==> config.mk <==
export PLATFORM = asap7
export DESIGN_NAME = imem_boot_controller
export DESIGN_NICKNAME = d
export VERILOG_FILES = /design/src/rtl/cpu_ctrl_pkg.sv /design/src/rtl/byte_load_counter.sv /design/src/rtl/imem_boot_controller.sv
export SDC_FILE = /design/constraint.sdc
export NUM_CORES = 1
export LEC_CHECK = 0
export BUFFER_PORTS_ARGS = -buffer_cell BUFx3_ASAP7_75t_R
export CORE_ASPECT_RATIO = 0.9
export CORE_MARGIN = 1
export CORE_UTILIZATION = 50
export CORNER = TC
export CTS_BUF_LIST = BUFx2_ASAP7_75t_R
export CTS_CLUSTER_SIZE = 12
export DETAILED_ROUTE_END_ITERATION = 7
export PLACE_DENSITY = 0.81
export SLEW_MARGIN = 20
export SYNTH_ARGS = -nofsm -noshare
export SYNTH_HDL_FRONTEND = slang
export SYNTH_SLANG_ARGS = --single-unit
==> constraint.sdc <==
# times in ps, capacitances in fF
create_clock -name clk -period 429 [get_ports clk]
set_input_delay 64.35 -clock clk [delete_from_list [all_inputs] [get_ports clk]]
set_output_delay 64.35 -clock clk [all_outputs]
set_load 2 [all_outputs]
==> src/rtl/cpu_ctrl_pkg.sv <==
// cpu_ctrl_pkg: run-control state encoding, pipeline depth and load-length legality
package cpu_ctrl_pkg;
  typedef enum logic [2:0] {
    ST_IDLE  = 3'd0,
    ST_LOAD  = 3'd1,
    ST_FLUSH = 3'd2,
    ST_READY = 3'd3,
    ST_RUN   = 3'd4,
    ST_DRAIN = 3'd5
  } state_e;
  localparam int unsigned PIPE_DEPTH = 5;
  // images are loaded as whole 32-bit words
  function automatic logic len_legal(input logic [15:0] len, input int unsigned max_bytes);
    return len != 16'd0 && {16'd0, len} <= max_bytes && len[1:0] == 2'b00;
  endfunction
endpackage

==> src/rtl/byte_load_counter.sv <==
// byte_load_counter: byte index, registered memory write port and last-byte detect
module byte_load_counter #(
  parameter logic [31:0] BASE_ADDR = 32'h0
) (
  input  logic        clk,
  input  logic        rst_n,
  input  logic        clear,
  input  logic [15:0] len,
  input  logic        step,
  input  logic [7:0]  data,
  output logic        we,
  output logic [31:0] addr,
  output logic [7:0]  wdata,
  output logic        last
);
  logic [15:0] k;
  logic [15:0] len_q;
  assign last = k == len_q - 16'd1;
  always_ff @(posedge clk) begin
    if (!rst_n) begin
      k     <= '0;
      len_q <= '0;
      we    <= 1'b0;
      addr  <= '0;
      wdata <= '0;
    end else begin
      we <= step;
      if (clear) begin
        k     <= '0;
        len_q <= len;
      end else if (step) begin
        k     <= k + 16'd1;
        addr  <= BASE_ADDR + {16'd0, k};
        wdata <= data;
      end
    end
  end
endmodule

==> src/rtl/imem_boot_controller.sv <==
// imem_boot_controller: loads a program image into instruction memory, then runs and drains the pipeline
module imem_boot_controller
  import cpu_ctrl_pkg::*;
#(
  parameter logic [31:0] BASE_ADDR    = 32'h0,
  parameter int unsigned MAX_BYTES    = 1024,
  parameter int unsigned DRAIN_CYCLES = PIPE_DEPTH
) (
  input  logic        clk,
  input  logic        rst_n,
  input  logic        start_load,
  input  logic [15:0] load_len,
  input  logic [7:0]  in_data,
  input  logic        in_valid,
  output logic        in_ready,
  input  logic        run_req,
  input  logic        halt_req,
  input  logic [31:0] run_limit,
  output logic        imem_we,
  output logic [31:0] imem_addr,
  output logic [7:0]  imem_wdata,
  output logic        pc_enable,
  output logic [2:0]  state,
  output logic        err_len,
  output logic        done,
  output logic [31:0] run_cycles
);
  state_e      st;
  logic [31:0] lim;
  logic [15:0] dcnt;
  logic        last, can_load, load_ok, load_go, hs, lim_hit;
  assign state    = st;
  assign in_ready = st == ST_LOAD;
  assign hs       = in_valid & in_ready;
  assign can_load = st == ST_IDLE || st == ST_READY;
  assign load_ok  = len_legal(load_len, MAX_BYTES);
  assign load_go  = can_load && start_load && load_ok;
  assign lim_hit  = lim != 32'd0 && run_cycles == lim - 32'd1;
  byte_load_counter #(.BASE_ADDR(BASE_ADDR)) u_cnt (
    .clk  (clk),
    .rst_n(rst_n),
    .clear(load_go),
    .len  (load_len),
    .step (hs),
    .data (in_data),
    .we   (imem_we),
    .addr (imem_addr),
    .wdata(imem_wdata),
    .last (last)
  );
  // done is registered, so it appears in the first READY cycle after the drain
  always_ff @(posedge clk) begin
    if (!rst_n) begin
      st         <= ST_IDLE;
      lim        <= '0;
      dcnt       <= '0;
      pc_enable  <= 1'b0;
      err_len    <= 1'b0;
      done       <= 1'b0;
      run_cycles <= '0;
    end else begin
      err_len <= can_load && start_load && !load_ok;
      done    <= 1'b0;
      case (st)
        ST_IDLE:  if (load_go) st <= ST_LOAD;
        ST_LOAD:  if (hs && last) st <= ST_FLUSH;
        ST_FLUSH: st <= ST_READY;
        ST_READY: begin
          if (load_go) st <= ST_LOAD;
          else if (run_req) begin
            st         <= ST_RUN;
            lim        <= run_limit;
            run_cycles <= '0;
            pc_enable  <= 1'b1;
          end
        end
        ST_RUN: begin
          run_cycles <= run_cycles == '1 ? run_cycles : run_cycles + 32'd1;
          if (halt_req || lim_hit) begin
            st        <= ST_DRAIN;
            dcnt      <= 16'(DRAIN_CYCLES - 1);
            pc_enable <= 1'b0;
          end
        end
        ST_DRAIN: begin
          if (dcnt == 16'd0) begin
            st   <= ST_READY;
            done <= 1'b1;
          end else dcnt <= dcnt - 16'd1;
        end
        default: st <= ST_IDLE;
      endcase
    end
  end
endmodule

==> reports/qor.json <==
{
  "run_status": {
    "status": "finished clean"
  },
  "sta": {
    "worst_slew_pin_slew_ps": 123.5,
    "report.final.hold_viol_count": 0,
    "timing.max_slew.rel_slack_pct": 61.40,
    "setup-tns-final_ps": 0,
    "period_needed_ps": 422.2,
    "slew_viol_final": 0,
    "final_critical_path_setup_slack_ps": 6.842,
    "highest_clock_rate_ghz": 2.369,
    "finalSetupViolCount": 0,
    "period_share_pct": 98.41,
    "hold-worst-slack_ps": 10.56,
    "timing.clock.skew_ps": 11.05,
    "grt_setup_unrepaired": "no"
  },
  "finish": {
    "design_area_um2": 143.6,
    "area_growth_pct": 20.17,
    "most_common_cell_after_layout_fill_and_taps_aside": "BUFx3",
    "layout.cells.most_common_list": "205 x BUFx3, 143 x DFFHQNx1, 103 x NAND2x1, 96 x INVx1, 71 x OA211x2",
    "final_layout_size_suffix_gt1_share_pct": 44.79,
    "antenna_cells": 0,
    "num-nets-final": 1219
  },
  "power": {
    "share_seq_of_total_power_pct": 52.6,
    "ir_drop_mv": 2.344,
    "p_comb_share_pct": 16.6,
    "powerDensity_nw_per_um2": 5626,
    "cellInternalPower_uw": 552.8,
    "net-switching-power_uw": 254.9,
    "clock_power_share_pct": 30.8,
    "netSwitchingFraction_pct": 31.56,
    "power_leakage_uw": 0.1645
  },
  "clocking": {
    "cts_tree": "done",
    "cts_inserted_buffers": 17,
    "clock-sinks": 143,
    "h-tree-depth": 4,
    "clkLatencyLatePin_ps": 91,
    "library_cell_used_as_clock_root_buffer": "BUFx2",
    "cts.reportedPaths.clkPinSlew_ps": 49,
    "max-clock-path-buffers": 2
  },
  "critical_path": {
    "timing.setup.critical_path_class": "reg -> reg",
    "cp.arrival_ps": 509,
    "critical_path_required_ps": 516,
    "setup.worst_path.end_class": "flop",
    "setup.worst_path.start_class": "flop",
    "critPathMaxFanout": 7,
    "r2r_cells": 10
  },
  "synthesis": {
    "yosysUniqueCellTypes": 38,
    "yosysSeqAreaShare_pct": 34.89,
    "synth.cell_area_um2": 119.5,
    "syn_inst_count": 943,
    "syn-mean-instance-area_um2": 0.1267,
    "postSynthRegisterBits": 143,
    "synth-async-reset-ratio_pct": 0,
    "synth-main-ff-cell": "DFFHQNx1",
    "yosysWarnings": 1
  },
  "route": {
    "antenna_left": 0,
    "dr.first_iter.drc_count": 234,
    "firstDrtPassIters": 4,
    "vias": 9111,
    "postRouteWirelength_mm": 2.467,
    "drcViolationCount": 0,
    "route.detailed.vias_per_inst": 7.129,
    "wl_per_cell_um": 1.930
  },
  "floorplanning": {
    "placementRows": 54,
    "area_of_the_die_um2": 304.9,
    "core_area_um2": 237.0,
    "pin_count": 142,
    "floorplan.initialDensity_pct": 50.43,
    "floorplan.die.height_um": 16.67,
    "die_width_um": 18.30
  },
  "placement": {
    "preCtsSetupSlack_ps": 11.67,
    "postPlaceCellArea_um2": 136.0,
    "gpl_wtd_cong": 0.5661,
    "detailedPlacementHpwl_mm": 1.849,
    "port-buffer-count": 125
  },
  "grt": {
    "first_pass_grt_wire_length_mm": 3.994,
    "largest_net_degree_at_the_start_of_global_routing": 56,
    "gr-total-overflow": 0,
    "grt_pass1_vias": 8506,
    "groute.usage.overall_pct": 9.740
  },
  "min_path": {
    "hold_class": "in -> reg",
    "timing.hold.worst_path_depth": 4
  },
  "job": {
    "cap_viol_max_count": 0
  }
}
## synth_stat cells (4+ instances only)
| cell type | n | area share, % |
|---|---|---|
| AND3x1 | 58 | 4.2 |
| BUFx2 | 58 | 3.5 |
| NAND2x1 | 103 | 7.5 |
| AO21x1 | 40 | 2.9 |
| XNOR2x2 | 53 | 7.1 |
| AOI21x1 | 24 | 2.3 |
| OAI21x1 | 18 | 1.8 |
| DFFHQNx1 | 143 | 35 |
| AO32x1 | 7 | 0.68 |
| OR4x1 | 20 | 1.7 |
| AOI211x1 | 7 | 1.0 |
| OR3x1 | 27 | 2.0 |
| BUFx6f | 6 | 0.73 |
| AND2x2 | 36 | 2.6 |
| NOR2x1 | 23 | 1.7 |
| XOR2x2 | 17 | 2.3 |
| AND5x1 | 14 | 1.4 |
| NAND3x1 | 4 | 0.54 |
| OR5x1 | 7 | 0.68 |
| OA21x2 | 26 | 2.2 |
| AND4x1 | 32 | 2.7 |
| INVx1 | 96 | 3.5 |
| OA211x2 | 71 | 6.9 |
| OR2x2 | 31 | 2.3 |
## per-layer routing
metal  share of wire, %  global-route usage, %  vias up  wire [um]
M7                    0                      0        -          0
M6                    0                      0        0          0
M5                  3.3                  2.439        0         82
M4                  9.6                  3.248       93        236
M3                   48                  19.26      513       1195
M2                   39                  22.51     4854        952
M1                    -                      -     3651          -
## kinds of logic (layout without fill, tap and decap cells)
kind of cell	count (synthesis)	after routing	share of synthesized area [%]
buffers and inverters	165	377	8.149
XOR/XNOR	72	72	9.686
flip-flops	143	143	34.89
AND/OR/NAND/NOR	359	359	28.01
other	1	16	0.03660
AO/OA/AOI/OAI	203	203	19.23
## flip-flops by register name, indices dropped and copies added (netlist names), 3 cells and up
register     cells
u_cnt.addr      16
lim             32
state            3
run_cycles      32
u_cnt.len_q     16
dcnt            16
u_cnt.k         16
u_cnt.wdata      8
## power groups by stage
stage | combinational (uW) | clock, uW | sequential, uW
after floorplan | 87.5 | 0 | 443
after global placement | 127 | 0 | 444
after detailed placement | 128 | 0 | 444
after CTS | 134 | 249 | 425
after global routing | 140 | 262 | 426
final | 134 | 249 | 425
## worst paths after layout
kind | startpoint | to | slack [ps]
worst max-delay path | lim[11] | dcnt[7] | 7
worst min-delay path | start_load | err_len | 11
worst max register to register | lim[11] | dcnt[7] | 7
worst min register to register | u_cnt.len_q[15] | u_cnt.len_q[15] | 58
## final cells by class
class / count / area [um2]
fill: 1196 / 93.37
multi-input combinational: 634 / 68.25
sequential: 143 / 41.70
timing repair buffer: 247 / 21.07
inverter: 98 / 4.374
tap: 108 / 3.149
clock inverter: 15 / 3.135
clock buffer: 17 / 1.239
tie: 16 / 0.6998
## timing repair
item	CTS	global route
pin swaps	0	1
gates resized for setup	1	1
hold buffers	40	1
setup buffers	0	3
endpoints found under the setup margin	1	9
hold endpoints to repair	40	1
## worst max-delay path, cell delays in order (launching register included)
cell,delay (ps)
DFFHQNx1,72
AND4x1,47
AND3x1,49
AND3x1,37
XNOR2x2,37
XNOR2x2,28
AND5x1,44
AO21x2,33
BUFx3,28
NAND2x1,10
AO32x1,30
## stage by stage
step	utilization [%]	total power [uW]	std cells
final	60.60	807.9	1278
after global routing	60.60	827.7	1278
after CTS	60.45	808.1	1274
after detailed placement	57.37	571.3	1202
after global placement	57.37	570.9	1202
after floorplan	-	530.3	958
No activity file was read; power rests on OpenSTA's default activity.
